--- src/rtl/alu_result_serializer_if.sv ---
// Bus bundle between the ALU result stage, the serializer and the UART TX front-end.
// The master modport is the serializer's view (it drives the TX byte stream);
// the slave modport is the surrounding environment's view.
interface alu_result_serializer_if #(
   parameter int DATA_WIDTH = 8,
   parameter int CNT_WIDTH  = 8
);
   logic [DATA_WIDTH-1:0] alu_out;
   logic [DATA_WIDTH-1:0] alu_carry;
   logic                  alu_valid;
   logic [DATA_WIDTH-1:0] tx_data;
   logic                  tx_valid;
   logic                  tx_ready;
   logic                  busy;
   logic                  drop_pulse;
   logic [CNT_WIDTH-1:0]  word_cnt;

   modport master (
      input  alu_out, alu_carry, alu_valid, tx_ready,
      output tx_data, tx_valid, busy, drop_pulse, word_cnt
   );

   modport slave (
      output alu_out, alu_carry, alu_valid, tx_ready,
      input  tx_data, tx_valid, busy, drop_pulse, word_cnt
   );
endinterface

--- src/rtl/alu_result_serializer.sv ---
// Splits each 2*DATA_WIDTH ALU result into two TX bytes (low first) and
// streams them over a valid/ready handshake, with a one-word pending buffer.
//
// state   | meaning
// --------+------------------------------------------------------------
// IDLE    | nothing in flight, tx_valid low, pending buffer empty
// SEND_LO | low byte of holder presented on tx_data
// SEND_HI | high byte of holder presented on tx_data
module alu_result_serializer #(
   parameter int DATA_WIDTH = 8,
   parameter int CNT_WIDTH  = 8
) (
   input logic clk,
   input logic rst,
   alu_result_serializer_if.master bus
);
   localparam int RW = 2 * DATA_WIDTH;

   typedef enum logic [1:0] {
      IDLE    = 2'd0,
      SEND_LO = 2'd1,
      SEND_HI = 2'd2
   } state_t;

   state_t         state;
   logic [RW-1:0]  holder;
   logic [RW-1:0]  pend_data;
   logic           pend_full;
   logic           valid_d;

   logic [RW-1:0]  alu_word;
   logic           result_event;
   logic           xfer;

   // Rising edge of the level-type result flag; a held flag yields one event.
   assign alu_word     = {bus.alu_carry, bus.alu_out};
   assign result_event = bus.alu_valid & ~valid_d;
   assign xfer         = bus.tx_valid & bus.tx_ready;

   // Serializer FSM with pending buffer; all outputs registered.
   always_ff @(posedge clk) begin
      if (rst) begin
         state          <= IDLE;
         holder         <= '0;
         pend_data      <= '0;
         pend_full      <= 1'b0;
         valid_d        <= 1'b0;
         bus.tx_data    <= '0;
         bus.tx_valid   <= 1'b0;
         bus.busy       <= 1'b0;
         bus.drop_pulse <= 1'b0;
         bus.word_cnt   <= '0;
      end else begin
         valid_d        <= bus.alu_valid;
         bus.drop_pulse <= 1'b0;
         case (state)
            IDLE: begin
               if (result_event) begin
                  holder       <= alu_word;
                  bus.tx_data  <= bus.alu_out;
                  bus.tx_valid <= 1'b1;
                  bus.busy     <= 1'b1;
                  state        <= SEND_LO;
               end else begin
                  bus.busy     <= 1'b0;
               end
            end
            SEND_LO: begin
               bus.busy <= 1'b1;
               if (xfer) begin
                  bus.tx_data <= holder[RW-1:DATA_WIDTH];
                  state       <= SEND_HI;
               end
               if (result_event) begin
                  if (!pend_full) begin
                     pend_data <= alu_word;
                     pend_full <= 1'b1;
                  end else begin
                     bus.drop_pulse <= 1'b1;
                  end
               end
            end
            SEND_HI: begin
               if (xfer) begin
                  bus.word_cnt <= bus.word_cnt + CNT_WIDTH'(1);
                  if (pend_full) begin
                     // Pending word goes out next; a coincident event refills pending.
                     holder      <= pend_data;
                     bus.tx_data <= pend_data[DATA_WIDTH-1:0];
                     bus.busy    <= 1'b1;
                     state       <= SEND_LO;
                     if (result_event) pend_data <= alu_word;
                     else              pend_full <= 1'b0;
                  end else if (result_event) begin
                     holder      <= alu_word;
                     bus.tx_data <= bus.alu_out;
                     bus.busy    <= 1'b1;
                     state       <= SEND_LO;
                  end else begin
                     bus.tx_valid <= 1'b0;
                     bus.busy     <= 1'b0;
                     state        <= IDLE;
                  end
               end else begin
                  bus.busy <= 1'b1;
                  if (result_event) begin
                     if (!pend_full) begin
                        pend_data <= alu_word;
                        pend_full <= 1'b1;
                     end else begin
                        bus.drop_pulse <= 1'b1;
                     end
                  end
               end
            end
            default: begin
               state        <= IDLE;
               bus.tx_valid <= 1'b0;
               bus.busy     <= 1'b0;
            end
         endcase
      end
   end
endmodule

--- src/flat_wrapper.sv ---
// flat-port wrapper written by rule: the top's interface ports become plain ports
module alu_result_serializer_flat 
#(
   parameter int DATA_WIDTH = 8,
   parameter int CNT_WIDTH  = 8
)
  (clk, rst, bus_alu_out, bus_alu_carry, bus_alu_valid, bus_tx_ready, bus_tx_data, bus_tx_valid, bus_busy, bus_drop_pulse, bus_word_cnt);
  alu_result_serializer_if #(.DATA_WIDTH(DATA_WIDTH), .CNT_WIDTH(CNT_WIDTH)) bus_i ();
  input logic clk;
  input logic rst;
  input wire logic [$bits(bus_i.alu_out)-1:0] bus_alu_out;
  input wire logic [$bits(bus_i.alu_carry)-1:0] bus_alu_carry;
  input wire logic [$bits(bus_i.alu_valid)-1:0] bus_alu_valid;
  input wire logic [$bits(bus_i.tx_ready)-1:0] bus_tx_ready;
  output wire logic [$bits(bus_i.tx_data)-1:0] bus_tx_data;
  output wire logic [$bits(bus_i.tx_valid)-1:0] bus_tx_valid;
  output wire logic [$bits(bus_i.busy)-1:0] bus_busy;
  output wire logic [$bits(bus_i.drop_pulse)-1:0] bus_drop_pulse;
  output wire logic [$bits(bus_i.word_cnt)-1:0] bus_word_cnt;
  assign bus_i.alu_out = bus_alu_out;
  assign bus_i.alu_carry = bus_alu_carry;
  assign bus_i.alu_valid = bus_alu_valid;
  assign bus_i.tx_ready = bus_tx_ready;
  assign bus_tx_data = bus_i.tx_data;
  assign bus_tx_valid = bus_i.tx_valid;
  assign bus_busy = bus_i.busy;
  assign bus_drop_pulse = bus_i.drop_pulse;
  assign bus_word_cnt = bus_i.word_cnt;
  alu_result_serializer #(.DATA_WIDTH(DATA_WIDTH), .CNT_WIDTH(CNT_WIDTH)) u_core (.clk(clk), .rst(rst), .bus(bus_i));
endmodule
--- config.mk ---
export PLATFORM = asap7
export DESIGN_NAME = alu_result_serializer_flat
export DESIGN_NICKNAME = d
export VERILOG_FILES = /design/src/rtl/alu_result_serializer_if.sv /design/src/rtl/alu_result_serializer.sv /design/src/flat_wrapper.sv
export SDC_FILE = /design/constraint.sdc
export NUM_CORES = 1
export LEC_CHECK = 0
export ABC_AREA = 0
export BUFFER_PORTS_ARGS = -buffer_cell BUFx2_ASAP7_75t_R
export CAP_MARGIN = 25
export CORE_ASPECT_RATIO = 0.6
export CORE_MARGIN = 1.2
export CORE_UTILIZATION = 45
export CORNER = BC
export CTS_BUF_LIST = BUFx4_ASAP7_75t_R
export CTS_CLUSTER_SIZE = 28
export DETAILED_ROUTE_END_ITERATION = 7
export GPL_TIMING_DRIVEN = 1
export PLACE_DENSITY = 0.78
export SETUP_SLACK_MARGIN = 50.0
export SYNTH_ARGS = -nofsm -noshare
export SYNTH_HDL_FRONTEND = slang
export SYNTH_SLANG_ARGS = --single-unit
--- constraint.sdc ---
# times in ps, capacitances in fF
create_clock -name clk -period 260 [get_ports clk]
set_clock_uncertainty 20 [all_clocks]
set_input_delay 52 -clock clk [delete_from_list [all_inputs] [get_ports clk]]
set_output_delay 52 -clock clk [all_outputs]
set_load 5 [all_outputs]
* Word level (Yosys, flattened, before mapping) *
Index checks and enable logic that the tools add are counted.

storage, ports and cells
  logic and storage cells = 72
  latch bits = 0
  ROM bits = 0
  memories kept = 0
  register bits after elaboration = 55
  bits in writable memories = 0

cells by class
  $add $sub $neg = 1
  bitwise operators = 4
  shift operators = 0
  equal/unequal tests = 9
  multipliers = 0
  $lt $le $gt $ge = 0
  divide/modulo/power cells = 0
  reduce and logical (&&, ||, !) cells = 10
  multiplexer cells = 38

operators by type and width
  operator                                                                  number
  16-bit two-way mux                                                        8
  16-bit case mux with 2 select lines                                       2
  8-bit two-way mux                                                         4
  8-bit case mux with 3 select lines                                        1
  1-bit two-way mux                                                         14
  3-bit AND reduction                                                       3
  8-bit by 1-bit adder with 8-bit output (second input constant)            1
  2-bit two-way mux                                                         4
  2-bit by 1-bit inequality test with 1-bit output (second input constant)  3
  3-bit by 2-bit inequality test with 1-bit output (second input constant)  2
  1-bit case mux with 3 select lines                                        2
  2-bit case mux with 3 select lines                                        1
  5-bit AND reduction                                                       1
  2-bit inequality test (second input constant)                             2
  1-bit case mux with 2 select lines                                        2
  2-bit AND reduction                                                       2
  2-bit nonzero test                                                        2
  3-bit nonzero test                                                        1
  1-bit bitwise AND                                                         2
  2-bit by 1-bit == test with 1-bit output (second input constant)          1
  2-bit == test (second input constant)                                     1
  2-bit zero test                                                           1
  1-bit inverter                                                            2

* Longest topological paths before layout *
Gate-level depths: netlist of the first run.

  word-level depth = 6
  depth in mapped cells = 8
  gate-level depth less buffers = 5

* Worst setup path after synthesis of the first run *
No wires, ideal clock.

  kind = reg2reg
  from = register u_core.state[1]
  to = register u_core.pend_data[13]
  library setup time = 15.2 ps
  path slack = 30.5 ps
  data arrival time = 194.3 ps
  period minus slack after synthesis = 229.5 ps
  stages on the path, launching flop included = 7
  path buffers = 1
  cell sequence = DFFHQNx1 INVx4 OA211x2 OAI21x1 AND2x4 BUFx12f OA211x2

on the way
  word-level cells in the longest chain between the ends = 3
  elaborated cells on any way between the ends = 7
  those cells by class = eq/ne: 4; mux: 1; reduce/logical: 2

RTL lines
  what                                                                                                     RTL line                      RTL
  start, declared                                                                                          alu_result_serializer.sv:25   state_t state;
  start signal, assigned                                                                                   alu_result_serializer.sv:43   state <= IDLE;
  start signal, assigned                                                                                   alu_result_serializer.sv:63   state <= SEND_LO;
  start signal, assigned                                                                                   alu_result_serializer.sv:72   state <= SEND_HI;
  2-bit == test / 2-bit by 1-bit == test with 1-bit output (equally long branches)                         alu_result_serializer.sv:56   case (state)
  3-bit by 2-bit inequality test with 1-bit output (no line) / 2-bit nonzero test (equally long branches)  n/a
  3-bit AND reduction (no line)                                                                            n/a
  end signal, assigned                                                                                     alu_result_serializer.sv:76   pend_data <= alu_word;
  end signal, assigned                                                                                     alu_result_serializer.sv:92   if (result_event) pend_data <= alu_word;
  end signal, assigned                                                                                     alu_result_serializer.sv:108  pend_data <= alu_word;
  end, declared                                                                                            alu_result_serializer.sv:27   logic [RW-1:0] pend_data;

Parallel ways exist; a longest one is shown, timed or not.
A chain may end at the register's enable or synchronous reset.

* Worst setup path in the final report of the first run *
  from = register u_core.state[0]
  to = register u_core.bus.word_cnt[5] (netlist name)

on the way
  word-level cells in the longest chain between the ends = 2

RTL lines
  what                           RTL line
  2-bit == test                  alu_result_serializer.sv:56
  2-bit AND reduction (no line)  n/a

No other way between the ends.

==> flow_summary_export.csv, run 1 <==
group,metric,value,unit
setup_path,cp-end-kind,"register",
place,dp_hpwl,474,um
synth,syn_nets,271,
die,start_util,47.8,%
synth,ys_ff_latch,47,
detailed_routing,wirelength,685,um
setup_path,startpoint_type,"register",
setup_path,startpoint,"u_core.state[0]$_SDFFE_PP0P_",
detailed_routing,via_per_inst,7.35,
synth,seq_area_frac_synth,39.0,%
layout,fillers,392,
layout,design_area,40.7,um^2
clock_network,numCtsBuffers,5,
place,dp.cells,329,
clock_network,path_clk_slew,21,ps
worst_hold_path,min_path_cells,2,
layout,final_cell_mix,"DFFHQNx1, BUFx2, INVx1",
clock_network,cts_hold_buf,0,
sta,period_minus_slack,207,ps
sta,setup_tns,0,ps
setup_path,path_class,"reg2reg",
synth,avgSynthCellArea,0.140,um^2
synth,synthArstFlopShare,0,%
synth,ys_types,31,
clock_network,insertion_delay,44,ps
layout,final_cells,350,
place,placed_area,38.6,um^2
grt,grt-ovfl-total,0,
run,max_cap_violations,0,
die,die_area,128,um^2
layout,final_common_cell,"DFFHQNx1",
power_and_ir_drop,peakVddDrop,3.53,mV
clock_network,cts_htree_levels,2,
grt,grt_max_degree,27,
synth,synth_cells,251,
setup_path,rrSetupSlack,53,ps
place,post-place-ws,35.9,ps
synth,ys.warnings.count,1,
detailed_routing,drc,0,
setup_path,crit_end,"u_core.bus.word_cnt[5]$_SDFFE_PP0P_",
sta,slew_headroom,68.3,%
sta,whs,3.13,ps
place,io_buffers,38,
setup_path,r2r-start,"u_core.state[0]$_SDFFE_PP0P_",
layout,areaGrowthSynthToFinish,15.8,%
sta,worst_slew_pin_slew,101,ps
power_and_ir_drop,power,0.605,mW
grt,grtUsagem2,16.4,%
die,fp.dieH,9.24,um
sta,report.final.slew_viol_count,0,
die,ios,39,
sta,finalCritPeriodShare,79.5,%
clock_network,cts_sinks,47,
synth,synth_area,35.1,um^2
detailed_routing,ant_nets,0,
setup_path,crit_path_max_fanout,9,
clock_network,root_buffer,"BUFx4",
setup_path,r2r_cells,5,
die,rows,24,
synth,synthFlopType,"DFFHQNx1",
grt,grt_pass1_wl,1100,um
grt,grt_pass1_vias,2308,
power_and_ir_drop,pwr_density_cell,14900,nW/um^2
power_and_ir_drop,p_leak,23.8,nW
setup_path,critical_path_required,276,ps
sta,finalSetupViolations,0,
sta,setup_ws,53.2,ps
layout,utilization,55.3,%
clock_network,clockBufferDepth,2,
sta,fmax,4.84,GHz
layout,n_antenna_cell,0,
layout,fin_nets,321,
detailed_routing,routedWlPerCell,1.96,um
sta,report.final.hold_viol_count,0,
grt,grt_util_m3,11.5,%
sta,rsz0062_at_grt,"true",
grt,track_usage,6.65,%
setup_path,rr_endpoint,"u_core.bus.word_cnt[5]$_SDFFE_PP0P_",
detailed_routing,vias,2571,
worst_hold_path,hold_class,"in2reg",
place,gp_congestion,0.517,
detailed_routing,drt_iter0_drc,77,
layout,layout-drive-gt1-share,42.4,%
grt,top_usage_layer,"M2",
die,die_w,13.8,um
clock_network,cts_tree,"built",
detailed_routing,drtPass1Iterations,4,
die,core,73.5,um^2
grt,use_m4,2.87,%
outcome,status,"finished, final reports clean",
setup_path,crit_arrival,223,ps
## flip-flops by register name, summed over array words and instances, names as in the netlist
| name | count |
|---|---|
| u_core.pend_data | 16 |
| u_core.bus.tx_data | 8 |
| u_core.bus.word_cnt | 8 |
| u_core.holder | 8 |
| u_core.state | 2 |
| u_core.bus.busy | 1 |
| u_core.bus.drop_pulse | 1 |
| u_core.bus.tx_valid | 1 |
| u_core.pend_full | 1 |
| u_core.valid_d | 1 |
## routing by layer
layer,part of all wire (%),wire length [um],vias up
M1,-,-,1009
M2,43,297,1353
M5,2.6,18,0
M6,0,0,0
M3,43,297,183
M7,0,0,-
M4,11,72,26
## cell usage after synthesis (7+ instances only)
cell type	number	area, um^2
DFFHQNx1	47	13.7
INVx1	31	1.36
OA211x2	27	3.15
AOI211x1	16	2.80
AO21x1	15	1.31
AND3x1	12	1.05
BUFx2	12	0.875
NAND2x1	11	0.962
OR3x1	11	0.962
AOI221x1	9	1.84
NAND3x1	8	1.28
NOR2x1	8	0.700
OA22x2	8	1.17
AND2x2	7	0.612
## critical path, cell delays in order (launching register included)
cell and delay (ps):
DFFHQNx1 46, INVx2 18, OR5x1 46, OR5x1 39, NAND2x1 9, AND3x1 19
## cell families after synthesis
group                      share of synthesized area, %
adders and majority gates                         0.747
DFF                                                39.0
xor gates and xnor gates                          0.457
AOI/OAI and AO/OA                                  32.1
and+or+nand+nor                                    19.5
buffers and inverters                              8.18
## cell type report
class | count | area [um^2] | area share, %
well taps | 48 | 1.40 | 3.44
clock buffers | 5 | 0.510 | 1.25
clock inverters | 3 | 0.190 | 0.466
repair buffers | 58 | 4.62 | 11.4
flip-flops and latches | 47 | 13.8 | 33.8
multi-input cells | 155 | 18.6 | 45.8
inverters | 34 | 1.56 | 3.84
## worst min path at each step
stage	startpoint	to	slack, ps
final	bus_alu_valid	u_core.valid_d$_SDFF_PP0_	3
after global routing	bus_alu_valid	u_core.valid_d$_SDFF_PP0_	1
after CTS	bus_alu_valid	u_core.valid_d$_SDFF_PP0_	2
after detailed placement	u_core.holder[10]$_SDFFE_PP0P_	u_core.holder[10]$_SDFFE_PP0P_	20
after global placement	u_core.holder[9]$_SDFFE_PP0P_	u_core.holder[9]$_SDFFE_PP0P_	20
after floorplan	u_core.holder[10]$_SDFFE_PP0P_	u_core.holder[10]$_SDFFE_PP0P_	19
## where the power goes
group | internal, mW | switching (mW)
clock | 0.0510 | 0.0916
combinational | 0.0664 | 0.0783
sequential | 0.301 | 0.0167
## what timing repair did
item | 4_1_cts | 5_1_grt
endpoints found under the setup margin | 32 | 24
setup buffers | 11 | 2
pin swaps | 0 | 5
gates resized for setup | 3 | 6
(Power assumes the default switching activity.)
==> inputs of run 2 (changes only) <==
PLACE_DENSITY = 0.8   (was 0.78)
clock period = 170 ps   (was 260 ps; I/O delays follow)
==> run 2 against run 1 <==
Compared with the run above: the flow now finishes with violations (negative hold slack, negative setup slack); count of clock-buffer cells in the layout grew 1; first-iteration DRC count shrank 48%; critical path depth unchanged; combinational power up 110%; final area increased by 18%; via count increased by 13%; worst hold slack got worse by 3.2 ps; non-clock buffer count increased by 65; routed wire length rose by 8.6%; highest routed layer unchanged.
==> flow_summary_export.csv, run 2 (synthesis results as in run 1) <==
group,metric,value,unit
detailed_routing,drtPass1Iterations,2,
layout,layout-drive-gt1-share,54.1,%
clock_network,clockBufferDepth,2,
setup_path,critical_path_required,181,ps
sta,finalCritPeriodShare,121,%
grt,grt_pass1_wl,1230,um
layout,fin_nets,387,
power_and_ir_drop,p_leak,32.7,nW
layout,final_common_cell,"BUFx3",
setup_path,crit_path_max_incr_delay,58,ps
clock_network,cts_tree,"built",
power_and_ir_drop,peakVddDrop,6.05,mV
place,dp_hpwl,509,um
die,rows,24,
die,ios,39,
run,max_cap_violations,0,
sta,setup_tns,-1083,ps
clock_network,insertion_delay,43,ps
setup_path,cp_common_cell,"OA211x2",
setup_path,crit_path_max_fanout,8,
sta,report.final.hold_viol_count,1,
setup_path,path_cells,"NOR2x2, AO21x1, OA211x2, OA211x2, AOI211x1",
place,placed_area,42.3,um^2
layout,areaGrowthSynthToFinish,37.1,%
sta,finalSetupViolations,46,
layout,largest-register,"u_core.pend_data",
clock_network,cts_htree_levels,2,
clock_network,path_clk_slew,21,ps
die,core,73.5,um^2
clock_network,root_buffer,"BUFx4",
layout,fillers,376,
sta,rsz0062_at_grt,"true",
setup_path,startpoint_type,"register",
setup_path,crit_arrival,216,ps
grt,track_usage,7.18,%
outcome,violations,"negative hold slack, negative setup slack",
sta,report.final.slew_viol_count,0,
detailed_routing,drc,0,
outcome,status,"complete, but fails checks",
clock_network,numCtsBuffers,5,
die,fp.dieH,9.24,um
clock_network,cts_sinks,47,
sta,period_minus_slack,205,ps
setup_path,slowest_stage,"DFFHQNx2",
detailed_routing,ant_nets,0,
sta,whs,-0.0277,ps
sta,fmax,4.88,GHz
die,start_util,47.8,%
layout,n_antenna_cell,0,
grt,grt_pass1_vias,2731,
grt,grt-ovfl-total,0,
layout,design_area,48.1,um^2
power_and_ir_drop,pwr_density_cell,21000,nW/um^2
detailed_routing,vias,2917,
detailed_routing,drt_iter0_drc,40,
setup_path,cp-end-kind,"register",
setup_path,crit_family,"compound AO/OA/AOI/OAI gates",
grt,grt_max_degree,27,
die,die_area,128,um^2
sta,setup_ws,-35.1,ps
detailed_routing,via_per_inst,7.01,
worst_hold_path,hold_class,"in2reg",
sta,worst_slew_pin_slew,59.6,ps
detailed_routing,wirelength,744,um
layout,final_cell_mix,"BUFx3, DFFHQNx1, BUFx2",
die,die_w,13.8,um
place,io_buffers,38,
layout,largest_reg_flops,16,
setup_path,critical_path_buf_inv_count,0,
detailed_routing,routedWlPerCell,1.79,um
sta,slew_headroom,81.4,%
place,gp_congestion,0.536,
setup_path,path_class,"reg2reg",
==> run 2: changes by cell type in the layout (fill, tap and decap cells not counted), moves of 2 or more <==
cell,delta
INVx1,-6
INVx3,+3
AND2x4,+2
BUFx2,-3
BUFx3,+47
BUFx6f,+22
NAND2x2,+2
AND2x2,-2
==> run 2: cell type report <==
type	count	area [um^2]	share of cell area, %
flip-flops and latches	47	13.7	28.6
clock inverters	2	0.146	0.303
well taps	48	1.40	2.91
inverters	34	1.71	3.54
clock buffers	6	0.612	1.27
repair buffers	123	11.6	24.1
multi-input cells	156	18.9	39.3
==> run 2: worst min-delay path: cells and delay by family <==
kind                   cells  cell delay (ps)
AO/OA/AOI/OAI              1               10
buffers and inverters      2               23
AND/OR/NAND/NOR            1                8
==> run 2: metal layers <==
layer | GRT usage (%) | wire length, um | up-vias
M7 | 0 | 0 | -
M6 | 0 | 0 | 0
M5 | 2.06 | 24 | 0
M4 | 2.57 | 68 | 29
M3 | 12.5 | 319 | 181
M2 | 17.8 | 332 | 1565
M1 | - | - | 1142
==> run 2: path summary, 6_finish.rpt <==
check,depth (start not counted),from,end,slack [ps]
worst max register to register,5,u_core.state[1]$_SDFFE_PP0P_,u_core.holder[15]$_SDFFE_PP0P_,-35
worst min register to register,1,u_core.holder[9]$_SDFFE_PP0P_,u_core.holder[9]$_SDFFE_PP0P_,20
worst max-delay path,5,u_core.state[1]$_SDFFE_PP0P_,u_core.holder[15]$_SDFFE_PP0P_,-35
worst min-delay path,4,bus_alu_out[2],u_core.pend_data[2]$_SDFFE_PP0P_,-0.03
==> run 2: timing repair <==
item	4_1_cts	5_1_grt
setup buffers	19	8
endpoints found under the setup margin	65	65
cloned	2	0
gates resized for setup	48	4
hold buffers	15	2
endpoints found under the hold margin	16	2
pin swaps	38	10
==> run 2: power breakdown <==
group	switching [mW]	leakage, nW	internal (mW)
clock	0.140	0.554	0.0911
combinational	0.140	24.3	0.158
sequential	0.0230	7.78	0.460
total	0.303	32.7	0.710
==> run 2: through the flow <==
stage	power, mW	util, %	worst slack [ps]	hold slack, ps	std cells
detailed placement	0.749	57.6	-32.1	19.7	362
finish	1.01	65.5	-35.1	-0.0277	416
global route	1.04	65.5	-39.5	0.255	416
global placement	0.747	57.6	-29.3	20.3	362
CTS	1.00	64.2	-31.1	0.0294	406
floorplan	0.685	-	-48.1	16.2	251
==> inputs of run 3 (changes only) <==
CAP_MARGIN = 40   (was 25)
CORE_UTILIZATION = 53   (was 45)
PLACE_DENSITY = 0.9   (was 0.8)
==> run 3 against run 2 <==
Compared with the run above: the flow finishes with violations (negative setup slack); count of clock-buffer cells in the layout decreased by 1; via count is essentially flat; sequential power is essentially flat.
==> flow_summary_export.csv, run 3 (synthesis results as in run 1) <==
group,metric,value,unit
sta,finalSetupViolations,45,
clock_network,cts_sinks,47,
detailed_routing,ant_nets,0,
setup_path,crit_path_max_fanout,8,
sta,setup_tns,-1095,ps
layout,areaGrowthSynthToFinish,36.7,%
sta,slew_headroom,74.2,%
place,dp.cells,354,
clock_network,cts_tree,"built",
layout,n_antenna_cell,0,
die,start_util,56.7,%
place,io_buffers,38,
die,rows,22,
power_and_ir_drop,pwr_density_cell,21000,nW/um^2
sta,finalCritPeriodShare,120,%
sta,report.final.slew_viol_count,0,
sta,whs,0.426,ps
layout,final_cell_mix,"BUFx3, DFFHQNx1, BUFx2",
layout,fillers,276,
layout,final_common_cell,"BUFx3",
setup_path,crit_arrival,215,ps
detailed_routing,drt_iter0_drc,95,
detailed_routing,drc,0,
setup_path,path_class,"reg2reg",
place,dp_hpwl,509,um
place,placed_area,41.8,um^2
place,gp_congestion,0.562,
power_and_ir_drop,p_leak,32.6,nW
grt,grt_pass1_wl,1270,um
setup_path,startpoint_type,"register",
layout,largest-register,"u_core.pend_data",
worst_hold_path,hold_class,"in2reg",
sta,setup_ws,-33.2,ps
detailed_routing,vias,2918,
clock_network,cts_htree_levels,2,
detailed_routing,routedWlPerCell,1.97,um
die,fp.dieH,8.71,um
clock_network,insertion_delay,43,ps
place,post-place-ws,-36.6,ps
setup_path,cp_common_cell,"OA211x2",
layout,final_cells,413,
clock_network,path_clk_slew,22,ps
detailed_routing,drt-m2-wl,325,um
sta,fmax,4.92,GHz
setup_path,crit_path_max_incr_delay,60,ps
die,die_area,112,um^2
detailed_routing,wirelength,814,um
die,die_w,12.9,um
sta,period_minus_slack,203,ps
detailed_routing,routed.top_layer,"M5",
power_and_ir_drop,peakVddDrop,12.0,mV
setup_path,critical_path_required,182,ps
setup_path,cp-end-kind,"register",
layout,layout-drive-gt1-share,55.6,%
clock_network,root_buffer,"BUFx4",
layout,design_area,48.0,um^2
clock_network,clockBufferDepth,2,
grt,track_usage,8.47,%
grt,grt_max_degree,27,
grt,grt_pass1_vias,2757,
setup_path,path_cells,"NOR2x2, AO21x1, OA211x2, OA211x2, AOI211x1",
die,core,61.9,um^2
sta,worst_slew_pin_slew,82.6,ps
setup_path,slowest_stage,"DFFHQNx2",
sta,rsz0062_at_grt,"true",
detailed_routing,wl_m4,91,um
die,ios,39,
run,max_cap_violations,0,
detailed_routing,via_per_inst,7.07,
detailed_routing,wl_m3,374,um
outcome,status,"complete, but fails checks",
grt,grt-ovfl-total,0,
outcome,violations,"negative setup slack",
layout,fin_nets,388,
layout,largest_reg_flops,16,
detailed_routing,drtPass1Iterations,4,
clock_network,numCtsBuffers,5,
sta,report.final.hold_viol_count,0,
[run 3: changes by cell type in the layout (fill, tap and decap cells not counted), moves of 2 or more]
cell     previous run  this run
NAND2x1             9         6
BUFx3              63        67
AND2x2              5         7
NAND2x2             4         7
BUFx6f             23        20
[run 3: area by class of cell]
| type | count | area (um^2) | area share, % |
|---|---|---|---|
| Multi-Input combinational cell | 157 | 19.1 | 39.9 |
| Sequential cell | 47 | 13.8 | 28.7 |
| Timing Repair Buffer | 123 | 11.4 | 23.7 |
| Inverter | 34 | 1.69 | 3.52 |
| Tap cell | 44 | 1.28 | 2.67 |
| Clock buffer | 5 | 0.510 | 1.06 |
| Clock inverter | 3 | 0.233 | 0.486 |
[run 3: what timing repair did]
action	4_1_cts	5_1_grt
endpoints found under the hold margin	21	1
hold buffers	16	1
gates resized for setup	43	8
pin swaps	35	8
endpoints found under the setup margin	65	65
gates cloned	3	1
setup buffers	21	9
[run 3: worst paths after layout]
| path | from | to | slack [ps] | cells after the start |
|---|---|---|---|---|
| setup / recovery | u_core.state[1]$_SDFFE_PP0P_ | u_core.holder[11]$_SDFFE_PP0P_ | -33 | 5 |
| hold / removal | bus_alu_carry[5] | u_core.pend_data[13]$_SDFFE_PP0P_ | 0.4 | 3 |
| setup reg to reg | u_core.state[1]$_SDFFE_PP0P_ | u_core.holder[11]$_SDFFE_PP0P_ | -33 | 5 |
| hold reg to reg | u_core.holder[15]$_SDFFE_PP0P_ | u_core.holder[15]$_SDFFE_PP0P_ | 20 | 1 |
[run 3: per-stage QoR]
step	power [mW]	util (%)
floorplan	0.685	-
global placement	0.744	67.5
detailed placement	0.748	67.5
CTS	0.998	75.6
global route	1.04	77.6
finish	1.01	77.6
[run 3: critical path, delay by kind of cell, from the launching register on]
family / cells / cell delay [ps]
compound gates: 4 / 94
flops: 1 / 60
simple gates: 1 / 17
[run 3: layer usage]
metal | vias up | global-route usage (%)
M1 | 1145 | -
M7 | - | 0
M4 | 23 | 3.03
M5 | 0 | 2.32
M6 | 0 | 0
M3 | 195 | 15.3
M2 | 1555 | 20.6
[run 3: report_power, final]
group	total [mW]	leakage [nW]	switching [mW]	internal [mW]
sequential	0.484	7.82	0.0237	0.460
combinational	0.299	24.3	0.142	0.157
clock	0.228	0.544	0.147	0.0812
total	1.01	32.6	0.312	0.698
